$ cat src/rtl/kf8259_in_service_param.sv
// ---------------------------------------------------------------------------
// kf8259_in_service_param
//
// In-service register (ISR) block of an 8259-style interrupt controller with
// a configurable number of levels. It tracks acknowledged interrupts and
// clears them on specific, non-specific or automatic end-of-interrupt. It
// maintains the rotating-priority pointer and reports the highest-priority
// level currently in service.
//
// Ports
//   clock                    system clock, all state on its rising edge
//   reset                    synchronous active-high reset
//   start_in_service         acknowledge strobe, ORs 'interrupt' into ISR
//   interrupt[LEVELS]        acknowledged level(s), nominally one-hot
//   eoi_cmd                  end-of-interrupt command strobe
//   eoi_specific             1 = clear eoi_level, 0 = clear highest level
//   eoi_level[IDX_W]         level index for a specific EOI
//   eoi_rotate               load the cleared level as lowest priority
//   set_priority             load priority_level as lowest priority
//   priority_level[IDX_W]    new lowest-priority level index
//   auto_eoi_mode            acknowledged levels clear themselves next cycle
//   auto_rotate_mode         rotate priority on an automatic EOI
//   special_mask_mode        masked levels do not take part in resolution
//   imr[LEVELS]              interrupt mask register
//   in_service_register      registered ISR
//   highest_level_in_service registered one-hot highest level in service
//   priority_rotate          registered index of the lowest-priority level
//   eoi_miss                 one-cycle pulse: an EOI cleared nothing
// ---------------------------------------------------------------------------
module kf8259_in_service_param #(
  parameter int LEVELS = 8,
  parameter int IDX_W  = $clog2(LEVELS)
) (
  input  logic              clock,
  input  logic              reset,
  input  logic              start_in_service,
  input  logic [LEVELS-1:0] interrupt,
  input  logic              eoi_cmd,
  input  logic              eoi_specific,
  input  logic [IDX_W-1:0]  eoi_level,
  input  logic              eoi_rotate,
  input  logic              set_priority,
  input  logic [IDX_W-1:0]  priority_level,
  input  logic              auto_eoi_mode,
  input  logic              auto_rotate_mode,
  input  logic              special_mask_mode,
  input  logic [LEVELS-1:0] imr,
  output logic [LEVELS-1:0] in_service_register,
  output logic [LEVELS-1:0] highest_level_in_service,
  output logic [IDX_W-1:0]  priority_rotate,
  output logic              eoi_miss
);

  // Registered state
  logic [LEVELS-1:0] r_isr;
  logic [LEVELS-1:0] r_highest;
  logic [LEVELS-1:0] r_pending;   // levels awaiting their automatic EOI
  logic [IDX_W-1:0]  r_rotate;
  logic              r_eoi_miss;

  // Command decode
  logic              w_level_ok;
  logic              w_prio_ok;
  logic [IDX_W-1:0]  w_highest_idx;
  logic [LEVELS-1:0] w_pend_low;
  logic [IDX_W-1:0]  w_pend_idx;
  logic [LEVELS-1:0] w_eoi_clear;
  logic              w_eoi_hit;
  logic [IDX_W-1:0]  w_eoi_idx;

  // Next-state values
  logic [LEVELS-1:0] w_clear_vec;
  logic [LEVELS-1:0] w_set_vec;
  logic [LEVELS-1:0] w_isr_next;
  logic [LEVELS-1:0] w_pending_next;
  logic [IDX_W-1:0]  w_rot_next;
  logic              w_miss_next;

  // Highest-level resolution
  logic [LEVELS-1:0] w_masked;
  logic [LEVELS-1:0] w_upper_mask;
  logic [LEVELS-1:0] w_upper_part;
  logic [LEVELS-1:0] w_pick;
  logic [LEVELS-1:0] w_highest_next;

  // Index widths can express values >= LEVELS when LEVELS is not a power
  // of two; such indices must be treated as out of range.
  assign w_level_ok = int'(eoi_level) < LEVELS;
  assign w_prio_ok  = int'(priority_level) < LEVELS;

  // Lowest-numbered pending level, isolated as x & -x.
  assign w_pend_low = r_pending & (~r_pending + LEVELS'(1));

  // One-hot to index encoders for the registered highest level and for the
  // lowest pending level.
  always_comb begin
    w_highest_idx = '0;
    w_pend_idx    = '0;
    for (int i = 0; i < LEVELS; i++) begin
      if (r_highest[i]) begin
        w_highest_idx = w_highest_idx | IDX_W'(i);
      end
      if (w_pend_low[i]) begin
        w_pend_idx = w_pend_idx | IDX_W'(i);
      end
    end
  end

  // EOI command: which bit(s) it clears and whether it hit anything.
  always_comb begin
    w_eoi_clear = '0;
    w_eoi_hit   = 1'b0;
    w_eoi_idx   = '0;
    if (eoi_cmd) begin
      if (eoi_specific) begin
        if (w_level_ok && r_isr[eoi_level]) begin
          w_eoi_clear[eoi_level] = 1'b1;
          w_eoi_hit              = 1'b1;
          w_eoi_idx              = eoi_level;
        end
      end else if (|r_highest) begin
        w_eoi_clear = r_highest;
        w_eoi_hit   = 1'b1;
        w_eoi_idx   = w_highest_idx;
      end
    end
  end

  assign w_miss_next = eoi_cmd & ~w_eoi_hit;

  // The automatic EOI of last cycle's acknowledge merges with any command
  // EOI; a fresh acknowledge of the same bit still wins.
  assign w_clear_vec    = w_eoi_clear | r_pending;
  assign w_set_vec      = start_in_service ? interrupt : '0;
  assign w_isr_next     = (r_isr & ~w_clear_vec) | w_set_vec;
  assign w_pending_next = (start_in_service && auto_eoi_mode) ? interrupt : '0;

  // Rotation pointer update, highest-precedence source first.
  always_comb begin
    w_rot_next = r_rotate;
    if (set_priority && w_prio_ok) begin
      w_rot_next = priority_level;
    end else if (eoi_cmd && eoi_rotate && w_eoi_hit) begin
      w_rot_next = w_eoi_idx;
    end else if ((|r_pending) && auto_rotate_mode) begin
      w_rot_next = w_pend_idx;
    end
  end

  // Priority runs from level rot+1 upward and wraps to level 0. Levels above
  // the pointer are therefore searched first; if none is active the search
  // wraps and takes the lowest-numbered active level overall. This needs no
  // modulo arithmetic, so any LEVELS value works.
  assign w_masked = w_isr_next & (special_mask_mode ? ~imr : {LEVELS{1'b1}});

  for (genvar gi = 0; gi < LEVELS; gi++) begin : g_upper
    assign w_upper_mask[gi] = (gi > int'(w_rot_next));
  end

  assign w_upper_part   = w_masked & w_upper_mask;
  assign w_pick         = (|w_upper_part) ? w_upper_part : w_masked;
  assign w_highest_next = w_pick & (~w_pick + LEVELS'(1));

  always_ff @(posedge clock) begin
    if (reset) begin
      r_isr      <= '0;
      r_highest  <= '0;
      r_pending  <= '0;
      r_rotate   <= IDX_W'(LEVELS - 1);
      r_eoi_miss <= 1'b0;
    end else begin
      r_isr      <= w_isr_next;
      r_highest  <= w_highest_next;
      r_pending  <= w_pending_next;
      r_rotate   <= w_rot_next;
      r_eoi_miss <= w_miss_next;
    end
  end

  assign in_service_register      = r_isr;
  assign highest_level_in_service = r_highest;
  assign priority_rotate          = r_rotate;
  assign eoi_miss                 = r_eoi_miss;

endmodule
$ cat config.mk
export PLATFORM = ihp-sg13g2
export DESIGN_NAME = kf8259_in_service_param
export DESIGN_NICKNAME = d
export VERILOG_FILES = /design/src/rtl/kf8259_in_service_param.sv
export SDC_FILE = /design/constraint.sdc
export NUM_CORES = 1
export LEC_CHECK = 0
export BUFFER_PORTS_ARGS = -buffer_cell sg13g2_buf_2
export CAP_MARGIN = 15
export CORE_MARGIN = 20
export CORE_UTILIZATION = 55
export DETAILED_ROUTE_END_ITERATION = 7
export PLACE_DENSITY = 0.83
export SLEW_MARGIN = 20
export SYNTH_ARGS = -nofsm -noshare
export SYNTH_HDL_FRONTEND = slang
export SYNTH_SLANG_ARGS = --single-unit
$ cat constraint.sdc
create_clock -name clock -period 2.5 [get_ports clock]
set_clock_uncertainty 0.15 [all_clocks]
set_input_delay 0.125 -clock clock [delete_from_list [all_inputs] [get_ports clock]]
set_output_delay 0.125 -clock clock [all_outputs]
set_load 0.02 [all_outputs]
# --- After elaboration in Yosys (flattened, before gate mapping) ---
# Index checks and enable logic that the tools add are counted.
op_classes:
  n_addsub: 2
  bitwise_logic: 14
  reduce_logical: 9
  n_lt_le_gt_ge: 9
  muxes: 36
op_table:
  columns: ["operator", "n"]
  rows:
  - ["8-bit 2-to-1 mux", 7]
  - ["3-bit 2-to-1 mux", 15]
  - ["8-bit bitwise AND", 5]
  - ["8-bit NOT", 4]
  - ["8-bit OR reduction", 3]
  - ["8-bit by 1-bit adder with 8-bit output, second input constant", 2]
  - ["8-bit bitwise OR", 2]
  - ["3-bit > comparator, first input constant", 4]
  - ["1-bit 2-to-1 mux", 8]
  - ["2-bit 2-to-1 mux", 4]
  - ["2-bit by 3-bit > comparator with 1-bit output, first input constant", 2]
  - ["1-bit logical AND", 5]
  - ["3-bit by 4-bit < comparator with 1-bit output, second input constant", 1]
  - ["1-bit binary-select mux with 3-bit select", 1]
  - ["1-bit demux with 3-bit select", 1]
  - ["3-bit by 1-bit >= comparator with 1-bit output, second input constant", 1]
  - ["1-bit by 3-bit > comparator with 1-bit output, first input constant", 1]
  - ["1-bit NOT", 2]
  - ["2-bit OR reduction", 1]
  - ["1-bit bitwise AND", 1]
word_totals:
  output_inout_bits: 20
  wordCells: 75
  input_bits: 32
  reg_bits: 28

# --- Longest topological paths before layout ---
# Gate-level depths: netlist of run 1.
logic_depth:
  ltp_word: 20
  mapped_depth: 11
  depth_no_buf: 9

# --- Least setup slack after synthesis of run 1 ---
# No wires, ideal clock.
synth_timing:
  kind: "register -> register"
  from: "register r_highest[7], in the netlist highest_level_in_service[7]"
  to: "register r_highest[5], in the netlist highest_level_in_service[5]"
  n_path_buf: 0
  required_time_ps: 2220
  path_slack_ps: 710
  path_stages_with_launch: 10
  arrival_ps: 1510
  setup_ps: 130
  synth_period_minus_slack_ps: 1790
  path_cell_list: "dfrbpq_1 -> nor3_1 -> nand4_1 -> nor2b_1 -> a21o_1 -> a221oi_1 -> a221oi_1 -> nand3b_1 -> a22oi_1 -> nor4_2"
synth_between:
  elab_chain_len: 15
  elab_cells_between_ends: 32
  cone_classes: "add/sub (1); order compare (7); mux (13); bitwise (8); reduce/logical (3)"
synth_lines:
  columns: ["element", "line", "rtl"]
  rows:
  - ["start: declaration", "56", "logic [LEVELS-1:0] r_highest;"]
  - ["start signal: assignment", "173", "r_highest <= w_highest_next;"]
  - ["branches (longest 11 deep; another with 1-bit by 3-bit > comparator with 1-bit output)", null, null]
  - ["8-bit 2-to-1 mux *", "161", "assign w_pick = (|w_upper_part) ? w_upper_part : w_masked;"]
  - ["8-bit NOT", "162", "assign w_highest_next = w_pick & (~w_pick + LEVELS'(1));"]
  - ["8-bit by 1-bit adder with 8-bit output", "162", null]
  - ["8-bit bitwise AND *", "162", null]
# Mark *: on every way between the ends.
# A chain may end at the register's enable or synchronous reset.

# --- Final worst setup path of run 1 ---
layout_timing:
  from: "input eoi_level[0]"
  to: "register r_highest[5], in the netlist highest_level_in_service[5]"
layout_between:
  elab_chain_len: 18
  elab_cells_between_ends: 37
  cone_classes: "add/sub (1); order compare (9); mux (16); bitwise (8); reduce/logical (3)"
layout_lines:
  columns: ["element", "line", "rtl"]
  rows:
  - ["start: declaration", "40", "input logic [IDX_W-1:0] eoi_level,"]
  - ["3-bit by 4-bit < comparator with 1-bit output (not written as such) / 3-bit by 1-bit >= comparator with 1-bit output (equally long branches)", "117", "w_eoi_clear[eoi_level] = 1'b1;"]
  - ["1-bit logical AND (not written as such)", "117", null]
  - ["1-bit 2-to-1 mux (not written as such)", "117", null]
  - ["1-bit demux with 3-bit select", "117", null]
  - ["8-bit 2-to-1 mux", "116", "if (w_level_ok && r_isr[eoi_level]) begin"]
  - ["8-bit 2-to-1 mux", "115", "if (eoi_specific) begin"]
  - ["8-bit 2-to-1 mux", "114", "if (eoi_cmd) begin"]
  - ["8-bit bitwise OR", "133", "assign w_clear_vec = w_eoi_clear | r_pending;"]
  - ["[... 2 more ...]", null, null]
  - ["8-bit bitwise OR", "135", "assign w_isr_next = (r_isr & ~w_clear_vec) | w_set_vec;"]
  - ["8-bit bitwise AND", "154", "assign w_masked = w_isr_next & (special_mask_mode ? ~imr : {LEVELS{1'b1}});"]
  - ["8-bit bitwise AND", "160", "assign w_upper_part = w_masked & w_upper_mask;"]
  - ["8-bit OR reduction", "161", null]
  - ["8-bit 2-to-1 mux *", "161", null]
  - ["8-bit NOT", "162", null]
  - ["8-bit by 1-bit adder with 8-bit output", "162", null]
  - ["8-bit bitwise AND *", "162", null]
# Mark *: on every way between the ends. The rest lies on a longest branch, timed or not. The select of a mux whose other input is x is not followed.

==> qor.txt, run 1 <==
Worst-path clk slew - 0.05 ns
Max-fanout violation count - 0
Worst r2r src - highest_level_in_service[7]$_SDFF_PP0_
Run status - complete, no violations
Global-route wire length before repair - 14,200 microns
WL final - 8980 microns
Detail Route Antenna Nets - 0
Synthesis-stage register bit count - 28
Global placement routability congestion - 0.520
Via count - 2,223
H-tree Lvls - 2
CP Capture Type - flip-flop
Synth top area cells - dfrbpq_1, and2_1, nor2_1
CTS tree - built
Cell mode on critical path - a22oi_1
Clk root buf - buf_4
Synthesis Warnings - 1
Initial DRC count - 212
Max IR drop VDD - 2.41 mV
Crit start category - primary input
Leakage - 125 nW
CTS buffer count - 5
Post-synth top area cell - dfrbpq_1
Cells after synthesis - 267
Sequential share of the synthesized area - 37.2%
Power Total - 0.00105 W
Die width - 122 microns
Max_cap viols - 0
Slowest stage delay, CP - 0.24 ns
Slowest-stage cell, CP - a221oi_1
Die height - 122 microns
Slew Limit Fails - 0
Vias in the first global route - 2,267
Routed WL per cell - 25.0 microns
Cell Rows - 20
Least-Margin Pin Slew - 0.332 ns
Max Clock Freq - 479 MHz
Setup CP Type - in2reg
Core region area - 6170 sq um
CP cell instances - buf_2 > buf_1 > mux2_1 > a22oi_1 > nand3_1 > a221oi_1 > or2_1 > o21ai_1 > nand3b_1 > a22oi_1 > nor4_2
Clk buf depth - 2
Worst EP arrival - 1.99 ns
# IOs - 52
Gates resized, CTS repair - 0
Hpwl dp - 7330 microns
Synthesized area - 3690 sq um
Gr ovfl total - 0
Total GRT Usage - 8.57%
Top cell type's share of synthesized area - 37.2%
CP startpoint - eoi_level[0]
Vias/cell - 6.19
Initial antenna violation count - 0
Cell Pwr Density - 234 nW/um^2
IO buf count - 51
Worst rel slew slack - 86.7%
RSZ-0062 raised after global routing - no
WP buf/inv - 2
Post-route DRC - 0
Final net count - 393
Hold Fails Final Rpt - 0
Die area - 14,900 sq um
Worst EP required - 2.41 ns
Tmin final - 2.09 ns
CTS sink cnt - 28
Hold_sp - start_in_service
Crit-path max FO - 8
Worst Hold Class - in2reg
Largest net degree at the start of global routing - 9
Initial core utilization - 59.9%
Filler Cell Count - 316
Number of endpoints failing setup at the final stage - 0
Post-synth cell types - 33
Synth-to-Final Area Change - 21.9%
Setup tns final - 0 ns
Fraction of layout cells with a size suffix above 1 - 17.0%
Fin crit share - 83.5%
Tap cells - 0
Clock Latency Late Sink - 0.20 ns
N_diodes - 0
Crit path max-delay family - compound AO/OA/AOI/OAI gates
Syn Area/Cell - 13.8 sq um
1st-pass router iterations - 4
==> registers in the layout, summed over array words and instances, names as in the netlist <==
register	cells
eoi_miss	1
highest_level_in_service	8
in_service_register	8
priority_rotate	3
r_pending	8
==> through the flow <==
| stage | hold WS, ns | cells | area [sq um] | setup WS, ns | util, % |
|---|---|---|---|---|---|
| 2_1_floorplan | 0.0615 | 294 | 3890 | 0.710 | - |
| 3_3_place_gp | 0.131 | 345 | 4280 | 0.416 | 69.4 |
| 3_5_place_dp | 0.134 | 345 | 4280 | 0.313 | 69.4 |
| 4_1_cts | 0.0444 | 359 | 4500 | 0.444 | 72.9 |
| 5_1_grt | 0.0802 | 359 | 4500 | 0.243 | 72.9 |
| 6_report | 0.0539 | 359 | 4500 | 0.412 | 72.9 |
==> timing repair <==
item                      in CTS  in global routing
setup buffers                  0                  0
hold buffers                   9                  0
hold endpoints to repair      11                  0
==> worst min-delay path: stages <==
cell and delay (ns):
buf_2 0.08, and2_1 0.09, a21oi_1 0.05, nor2_1 0.03
==> synthesized netlist by cell type (all sizes together) <==
library cell / instances
and4: 3
nor3: 7
tiehi: 1
and3: 4
nand3: 5
nor2: 27
a221oi: 8
a22oi: 11
a21oi: 22
o21ai: 19
mux2: 3
xnor2: 1
or4: 2
nand2b: 12
nor2b: 17
and2: 26
a21o: 9
nand2: 25
or2: 5
nand4: 9
dfrbpq: 28
buf: 8
nand3b: 3
inv: 9
nor4: 3
==> layout by cell type (no fill, tap or decap) <==
cell	count
mux2_1	1
nand2b_1	12
a21oi_1	21
nor3_1	7
nand2_1	25
buf_4	5
tiehi	28
nor2b_1	17
and4_2	1
nand3_1	5
a21o_1	9
and4_1	2
o21ai_1	19
dlygate4sd3_1	9
a21oi_2	1
inv_1	9
xnor2_1	1
and3_1	4
nor4_2	1
dfrbpq_1	28
nand4_1	9
or2_1	5
nor2_1	27
a221oi_1	8
and2_1	26
buf_2	51
nor4_1	2
nand3b_1	3
or4_1	2
mux2_2	2
a22oi_1	11
buf_1	8
==> logic make-up after synthesis <==
group	count (synthesis)	share of synthesized area, %
and+or+nand+nor	148	36.2
AOI/OAI and AO/OA	69	19.7
DFF	28	37.2
buffers and inverters	17	4.82
muxes	3	1.57
xor gates and xnor gates	1	0.393
other	1	0.197
==> power breakdown <==
group	switching [W]	internal (W)	total, W
combinational	0.000139	0.000101	0.000241
sequential	0.0000168	0.000633	0.000650
clock	0.0000886	0.0000740	0.000163
==> path summary, 6_finish.rpt <==
path / cells past startpoint / endpoint / slack [ns]
setup / recovery: 11 / highest_level_in_service[5]$_SDFF_PP0_ / 0.41
setup reg to reg: 9 / highest_level_in_service[5]$_SDFF_PP0_ / 0.42
hold / removal: 4 / in_service_register[6]$_SDFF_PP0_ / 0.05
hold reg to reg: 3 / in_service_register[7]$_SDFF_PP0_ / 0.23
==> cell type report <==
type                    count  area, sq um  area share (%)
multi-input cells         221         2140            47.5
flip-flops and latches     28         1370            30.5
repair buffers             68          668            14.8
tie cells                  28          203            4.52
clock buffers               5         72.6            1.61
inverters                   9         49.0            1.09
==> metal layers <==
metal | up-vias | GRT usage [%] | routed length (microns)
Metal1 | 1125 | - | -
Metal2 | 993 | 21.3 | 4550
Metal3 | 97 | 13.8 | 3940
Metal4 | 8 | 0.0976 | 434
Metal5 | - | 0 | 61
(Power assumes the default switching activity.)
==> run 2: changes to the inputs <==
--- a/config.mk
+++ b/config.mk
@@ -5,6 +5,7 @@
 export SDC_FILE = /design/constraint.sdc
 export NUM_CORES = 1
 export LEC_CHECK = 0
+export ABC_AREA = 1
 export BUFFER_PORTS_ARGS = -buffer_cell sg13g2_buf_2
 export CAP_MARGIN = 15
 export CORE_MARGIN = 20
==> constraint.sdc (replaced) <==
create_clock -name clock -period 1.95 [get_ports clock]
set_clock_uncertainty 0.15 [all_clocks]
set_input_delay 0.0975 -clock clock [delete_from_list [all_inputs] [get_ports clock]]
set_output_delay 0.0975 -clock clock [all_outputs]
set_load 0.02 [all_outputs]
==> run 2 against run 1 <==
  * The run now ends with setup timing unresolved
  * Total power up 38%
  * Flip-flop and latch count unchanged
  * Critical path depth rose by 11
  * Via count up 15%
  * Utilization rose by 11 points
  * Largest power group unchanged
==> qor.txt, run 2 <==
Max-fanout violation count - 0 (unchanged)
Worst Hold Class - in2reg (unchanged)
Top cell type's share of synthesized area - 37.5% (was 37.2%)
NetSw - 0.000370 W (was 0.000245 W)
Clk pwr share - 14.9% (was 15.4%)
Placed cells - 390 (was 345)
Metal2 Routed Length - 5020 microns (was 4550 microns)
Vias/cell - 5.64 (was 6.19)
Crit-path max FO - 7 (was 8)
Internal power - 0.00108 W (was 0.000809 W)
Initial antenna violation count - 0 (unchanged)
RSZ-0062 raised after global routing - yes (was no)
Worst-path clk slew - 0.05 ns (about the same)
Global-route wire length before repair - 15,200 microns (was 14,200 microns)
CP Capture Type - flip-flop (unchanged)
Final Core Density - 83.6% (was 72.9%)
WHS - 0.0191 ns (was 0.0539 ns)
Synth-to-Final Area Change - 40.2% (was 21.9%)
Grt Metal4 use - 0.946% (was 0.0976%)
Worst EP required - 1.88 ns (was 2.41 ns)
Total GRT Usage - 9.35% (was 8.57%)
Hold Fails Final Rpt - 0 (unchanged)
Crit start category - flip-flop (was primary input)
Failing checks - setup timing
CTS buffer count - 5 (unchanged)
Global placement routability congestion - 0.543 (was 0.520)
Max_cap viols - 0 (unchanged)
Die area - 14,800 sq um (was 14,900 sq um)
Slowest stage delay, CP - 0.20 ns (was 0.24 ns)
Clk root buf - buf_4 (unchanged)
Die width - 122 microns (about the same)
Top_reg_cell synth - dfrbpq_1 (unchanged)
Tmin final - 2.23 ns
Run status - complete, but fails checks (was complete, no violations)
Initial core utilization - 59.7% (was 59.9%)
Top post-synthesis cells by count - nand2_1, dfrbpq_1, nor2_1, inv_1, a21oi_1 (was dfrbpq_1, nor2_1, and2_1, nand2_1, a21oi_1)
Sequential power share - 57.3% (was 61.7%)
Max IR drop VDD - 3.49 mV (was 2.41 mV)
Cell Rows - 20 (unchanged)
Layout Cells excl Fill - 452 (was 359)
Fin crit share - 114%
Hpwl dp - 7040 microns (was 7330 microns)
Number of endpoints failing setup at the final stage - 8 (was 0)
Max Clock Freq - 449 MHz
Detail Route Antenna Nets - 0 (unchanged)
Top-count cell post-synth - nand2_1 (was dfrbpq_1)
# IOs - 52 (unchanged)
Clk buf depth - 2 (unchanged)
Final net count - 486 (was 393)
Logic gate share of total power - 27.8% (was 22.8%)
Most common cell after layout, fill and taps aside - nand2_1 (was buf_2)
H-tree Lvls - 2 (unchanged)
N_diodes - 0 (unchanged)
Largest net degree at the start of global routing - 9 (unchanged)
Metal4 routed WL - 1170 microns (was 434 microns)
Synth top area cells - dfrbpq_1, nand2_1, a21oi_1 (was dfrbpq_1, and2_1, nor2_1)
Vias in the first global route - 2,397 (was 2,267)
Sw frac - 25.5% (was 23.2%)
CTS tree - built (unchanged)
Synthesized area - 3660 sq um (was 3690 sq um)
Slowest-stage cell, CP - dfrbpq_2 (was a221oi_1)
Gr ovfl total - 0 (unchanged)
1st-pass router iterations - 4 (unchanged)
IO buf count - 51 (unchanged)
Metal2 usage - 24.5% (was 21.3%)
Sequential share of the synthesized area - 37.5% (was 37.2%)
Slew Limit Fails - 0 (unchanged)
Cell mode on critical path - nand2_2 (was a22oi_1)
Synthesis Warnings - 1 (unchanged)
Cells after synthesis - 303 (was 267)
Pre-CTS setup slack - -0.114 ns (was 0.313 ns)
Setup CP Type - reg2reg (was in2reg)
Post-route setup slack - -0.279 ns (was 0.412 ns)
Die height - 122 microns (about the same)
Metal3 wire length - 4000 microns (was 3940 microns)
Worst EP arrival - 2.16 ns (was 1.99 ns)
Least-Margin Pin Slew - 0.337 ns (was 0.332 ns)
Clock Latency Late Sink - 0.20 ns (about the same)
Core region area - 6130 sq um (was 6170 sq um)
Post-route DRC - 0 (unchanged)
Synthesis-stage register bit count - 28 (unchanged)
CP cell instances - nand2_2 > nand2_2 > nand2_2 > nand2_2 > nor2_2 > nand2_2 > nand3_1 > buf_4 > nand2_1 > nand3_1 > nand2_2 > buf_1 > a21oi_2 > inv_2 > nand2_2 > nor2_2 > buf_1 > nand3_1 > nor2b_2 > nand3_1 > buf_1 > nor2_1 (was buf_2 > buf_1 > mux2_1 > a22oi_1 > nand3_1 > a221oi_1 > or2_1 > o21ai_1 > nand3b_1 > a22oi_1 > nor4_2)
CTS sink cnt - 28 (unchanged)
Setup tns final - -1.44 ns (was 0 ns)
Tap cells - 0 (unchanged)
Post-synth cell types - 25 (was 33)
Via count - 2,551 (was 2,223)
Initial DRC count - 123 (was 212)
Most frequent cells in the layout - nand2_1, buf_1, buf_2 (was buf_2, dfrbpq_1, tiehi)
Fraction of layout cells with a size suffix above 1 - 31.9% (was 17.0%)
Worst rel slew slack - 86.5% (was 86.7%)
Grt peak-use layer - Metal2 (unchanged)
Leakage - 99.4 nW (was 125 nW)
Metal3 GRT Util - 13.4% (was 13.8%)
Cell Pwr Density - 283 nW/um^2 (was 234 nW/um^2)
Routed WL per cell - 22.6 microns (was 25.0 microns)
WL final - 10,200 microns (was 8980 microns)
Syn Area/Cell - 12.1 sq um (was 13.8 sq um)
Post-synth top area cell - dfrbpq_1 (unchanged)
-- run 2: cell count changes after synthesis, moves of 12 or more --
cell / change
and2_1: -23
nand2_1: +66
o21ai_1: -12
inv_1: +18
nand2_2: +18
nand3_1: +12
-- run 2: metal layers --
metal,share of wire [%],vias to the layer above
Metal4,11,0
Metal3,39,172
Metal2,49,1135
Metal1,-,1244
Metal5,0,-
-- run 2: kinds of logic (layout without fill, tap and decap cells) --
family	Yosys count	count (layout)	share of synthesized area, %
and+or+nand+nor	204	204	46.7
AOI/OAI and AO/OA	35	35	9.27
buffers and inverters	35	157	6.35
DFF	28	28	37.5
other	1	28	0.198
-- run 2: repair_timing --
action | CTS | global route
hold buffers | 10 | 0
gates resized for setup | 27 | 28
setup endpoints to repair | 7 | 9
pin swaps | 18 | 21
setup buffers | 34 | 20
hold endpoints to repair | 15 | 0
gates cloned | 0 | 0
-- run 2: critical path, delay by kind of cell (launching register included) --
family,cells,cell delay [ns]
simple gates,16,1.19
flops,1,0.20
buf+inv,5,0.47
compound gates,1,0.10
-- run 2: cell type report --
class	count	area, sq um
clock buffer	5	72.6
fill	252	1000
inverter	28	172
multi-input combinational	239	2190
sequential	28	1400
tie	28	203
timing repair buffer	124	1100
-- run 2: per-stage QoR --
step                instance area [sq um]  total power, W
finish                               5130         0.00145
floorplan                            3860         0.00103
detailed placement                   4370         0.00113
global placement                     4370         0.00112
global route                         5130         0.00151
CTS                                  4940         0.00139
-- run 2: power by group through the flow --
| stage | sequential (W) | combinational (W) | clock, W |
|---|---|---|---|
| finish | 0.000830 | 0.000402 | 0.000217 |
| CTS | 0.000829 | 0.000345 | 0.000218 |
| global route | 0.000832 | 0.000437 | 0.000240 |
| global placement | 0.000836 | 0.000284 | 0 |
| detailed placement | 0.000836 | 0.000292 | 0 |
| floorplan | 0.000848 | 0.000181 | 0 |
-- run 2: final timing paths --
check	cells after the start	start	slack, ns	end
setup / recovery	22	in_service_register[5]$_SDFF_PP0_	-0.28	highest_level_in_service[6]$_SDFF_PP0_
hold / removal	3	set_priority	0.02	priority_rotate[0]$_SDFF_PP1_
setup reg to reg	22	in_service_register[5]$_SDFF_PP0_	-0.28	highest_level_in_service[6]$_SDFF_PP0_
hold reg to reg	3	r_pending[4]$_SDFF_PP0_	0.23	in_service_register[4]$_SDFF_PP0_
==> run 3: changes to the inputs <==
--- a/config.mk
+++ b/config.mk
@@ -11,6 +11,7 @@
 export CORE_MARGIN = 20
 export CORE_UTILIZATION = 55
 export DETAILED_ROUTE_END_ITERATION = 7
+export HOLD_SLACK_MARGIN = 0.15
 export PLACE_DENSITY = 0.83
 export SLEW_MARGIN = 20
 export SYNTH_ARGS = -nofsm -noshare
==> run 3 against run 2 <==
  * The run still ends with setup timing unresolved
  * Flip-flop and latch count stayed put
  * Utilization is 6.4 points higher
  * Largest power group unchanged
  * Highest routed layer is now Metal5
  * Worst hold slack better by 0.14 ns
  * Critical path type unchanged
  * Clock power is 3% higher
  * Combinational power is 9.2% higher
==> qor.txt, run 3 (synthesized netlist as in run 2, its figures left out) <==
Run status - complete, but fails checks (unchanged)
Failing checks - setup timing (unchanged)
RSZ-0062 raised after global routing - yes (unchanged)
Crit path max-delay family - simple AND/OR/NAND/NOR gates (unchanged)
Initial DRC count - 262 (was 123)
Reg2reg end - highest_level_in_service[6]$_SDFF_PP0_ (unchanged)
Cell mode on critical path - nand2_2 (unchanged)
Largest net degree at the start of global routing - 9 (unchanged)
Tmin final - 2.18 ns (was 2.23 ns)
Vias in the first global route - 2,612 (was 2,397)
Worst EP required - 1.88 ns (about the same)
Hold endpoint - highest_level_in_service[4]$_SDFF_PP0_ (was priority_rotate[0]$_SDFF_PP1_)
Clk buf depth - 2 (unchanged)
Slowest-stage cell, CP - dfrbpq_2 (unchanged)
Filler Cell Count - 173 (was 252)
H-tree Lvls - 2 (unchanged)
Die height - 122 microns (unchanged)
Die area - 14,800 sq um (unchanged)
Total GRT Usage - 10.6% (was 9.35%)
1st-pass router iterations - 5 (was 4)
Post-route DRC - 0 (unchanged)
Reg2Reg Setup Slack - -0.23 ns (was -0.28 ns)
CP cell instances - nand2_2 > nand2_2 > nand2_2 > nand2_2 > nor2_2 > nand2_2 > nand3_1 > buf_4 > nor2b_1 > nor2_1 > a21oi_2 > nor2b_2 > nand2_2 > nand2_2 > nor2_2 > nand3_1 > nand2_2 > nor2b_2 > nand3_1 > nor2_1 (was nand2_2 > nand2_2 > nand2_2 > nand2_2 > nor2_2 > nand2_2 > nand3_1 > buf_4 > nand2_1 > nand3_1 > nand2_2 > buf_1 > a21oi_2 > inv_2 > nand2_2 > nor2_2 > buf_1 > nand3_1 > nor2b_2 > nand3_1 > buf_1 > nor2_1)
Hold_sp - special_mask_mode (was set_priority)
N_diodes - 0 (unchanged)
Post-route setup slack - -0.228 ns (was -0.279 ns)
Global-route wire length before repair - 17,200 microns (was 15,200 microns)
CTS tree - built (unchanged)
Number of endpoints failing setup at the final stage - 8 (unchanged)
Final net count - 505 (was 486)
Final Core Density - 90.1% (was 83.6%)
WL final - 12,600 microns (was 10,200 microns)
Max IR drop VDD - 4.13 mV (was 3.49 mV)
Cell Pwr Density - 270 nW/um^2 (was 283 nW/um^2)
Synth-to-Final Area Change - 51.0% (was 40.2%)
Crit start category - flip-flop (unchanged)
IO buf count - 51 (unchanged)
CTS sink cnt - 28 (unchanged)
Most frequent cells in the layout - nand2_1, buf_2, buf_1 (was nand2_1, buf_1, buf_2)
Crit-path max FO - 5 (was 7)
Pre-CTS setup slack - -0.114 ns (unchanged)
WP buf/inv - 1 (was 5)
Initial core utilization - 59.7% (unchanged)
R2R depth - 20 (was 22)
Vias/cell - 6.13 (was 5.64)
Global placement routability congestion - 0.543 (unchanged)
Worst EP arrival - 2.11 ns (was 2.16 ns)
Fraction of layout cells with a size suffix above 1 - 31.2% (was 31.9%)
Worst hold stages - 5 (was 3)
Fin crit share - 112% (was 114%)
Cell Rows - 20 (unchanged)
Most common cell after layout, fill and taps aside - nand2_1 (unchanged)
Worst r2r src - in_service_register[5]$_SDFF_PP0_ (unchanged)
Setup CP Type - reg2reg (unchanged)
Die width - 122 microns (unchanged)
Clock Latency Late Sink - 0.20 ns (about the same)
Least-Margin Pin Slew - 0.387 ns (was 0.337 ns)
CTS buffer count - 5 (unchanged)
Max Clock Freq - 459 MHz (was 449 MHz)
Worst rel slew slack - 84.6% (was 86.5%)
Detail Route Antenna Nets - 0 (unchanged)
Leakage - 94.6 nW (was 99.4 nW)
Slew Limit Fails - 0 (unchanged)
Setup tns final - -1.38 ns (was -1.44 ns)
Core region area - 6130 sq um (unchanged)
CP Capture Type - flip-flop (unchanged)
Max-fanout violation count - 0 (unchanged)
Hold Fails Final Rpt - 0 (unchanged)
Initial antenna violation count - 0 (unchanged)
Worst Hold Class - in2reg (unchanged)
Hpwl dp - 7040 microns (unchanged)
Slowest stage delay, CP - 0.21 ns (was 0.20 ns)
Clk root buf - buf_4 (unchanged)
# IOs - 52 (unchanged)
Routed WL per cell - 26.8 microns (was 22.6 microns)
Max_cap viols - 0 (unchanged)
Gr ovfl total - 0 (unchanged)
CP Depth - 20 (was 22)
Worst-path clk slew - 0.05 ns (about the same)
Tap cells - 0 (unchanged)
Via count - 2,889 (was 2,551)
==> run 3: worst register-to-register path, stage by stage, from the launching register on <==
cell      delay [ns]
dfrbpq_2        0.21
nand2_2         0.07
nand2_2         0.05
nand2_2         0.06
nand2_2         0.06
nor2_2          0.06
nand2_2         0.05
nand3_1         0.09
buf_4           0.11
nor2b_1         0.10
nor2_1          0.07
a21oi_2         0.14
nor2b_2         0.16
nand2_2         0.08
nand2_2         0.05
nor2_2          0.06
nand3_1         0.08
nand2_2         0.08
nor2b_2         0.08
nand3_1         0.17
nor2_1          0.09
==> run 3: area by class of cell <==
class                   count  area [sq um]  area share [%]
flip-flops and latches     28          1390            25.2
inverters                  28           176            3.19
tie cells                  28           203            3.68
clock buffers               5          72.6            1.31
repair buffers            143          1480            26.8
multi-input cells         239          2200            39.8
==> run 3: power by group <==
group          switching [W]  total [W]  internal, W
clock               0.000129   0.000224    0.0000952
combinational       0.000251   0.000439     0.000187
sequential         0.0000170   0.000831     0.000814
total               0.000397    0.00149      0.00110
==> run 3: worst max path at each step <==
stage / start / endpoint / slack, ns
floorplan: highest_level_in_service[3]$_SDFF_PP0_ / highest_level_in_service[4]$_SDFF_PP0_ / 0.19
CTS: in_service_register[5]$_SDFF_PP0_ / highest_level_in_service[6]$_SDFF_PP0_ / -0.03
detailed placement: eoi_level[0] / highest_level_in_service[6]$_SDFF_PP0_ / -0.11
finish: in_service_register[5]$_SDFF_PP0_ / highest_level_in_service[6]$_SDFF_PP0_ / -0.23
global route: r_pending[0]$_SDFF_PP0_ / highest_level_in_service[6]$_SDFF_PP0_ / -0.35
global placement: eoi_level[2] / highest_level_in_service[6]$_SDFF_PP0_ / -0.02
==> run 3: repair_timing <==
action | in CTS | in global routing
gates resized for setup | 27 | 31
hold buffers | 36 | 1
endpoints found under the hold margin | 27 | 1
setup buffers | 34 | 12
endpoints found under the setup margin | 7 | 9
gates cloned | 0 | 0
pin swaps | 18 | 24
==> run 3: metrics by stage <==
step                cell area (sq um)  total power, W  hold slack [ns]  instances
floorplan                        3860         0.00103           0.0376        330
global route                     5520         0.00154            0.182        471
finish                           5520         0.00149            0.157        471
CTS                              5370         0.00142            0.154        465
global placement                 4370         0.00112            0.107        390
detailed placement               4370         0.00113            0.108        390
==> run 3: per-layer routing <==
layer	share of wire (%)	vias up	global-route usage, %	wire length [microns]
Metal4	16	11	1.53	2020
Metal3	38	292	14.6	4730
Metal2	46	1306	28.4	5830
Metal1	-	1280	-	-
Metal5	0.23	-	0	29
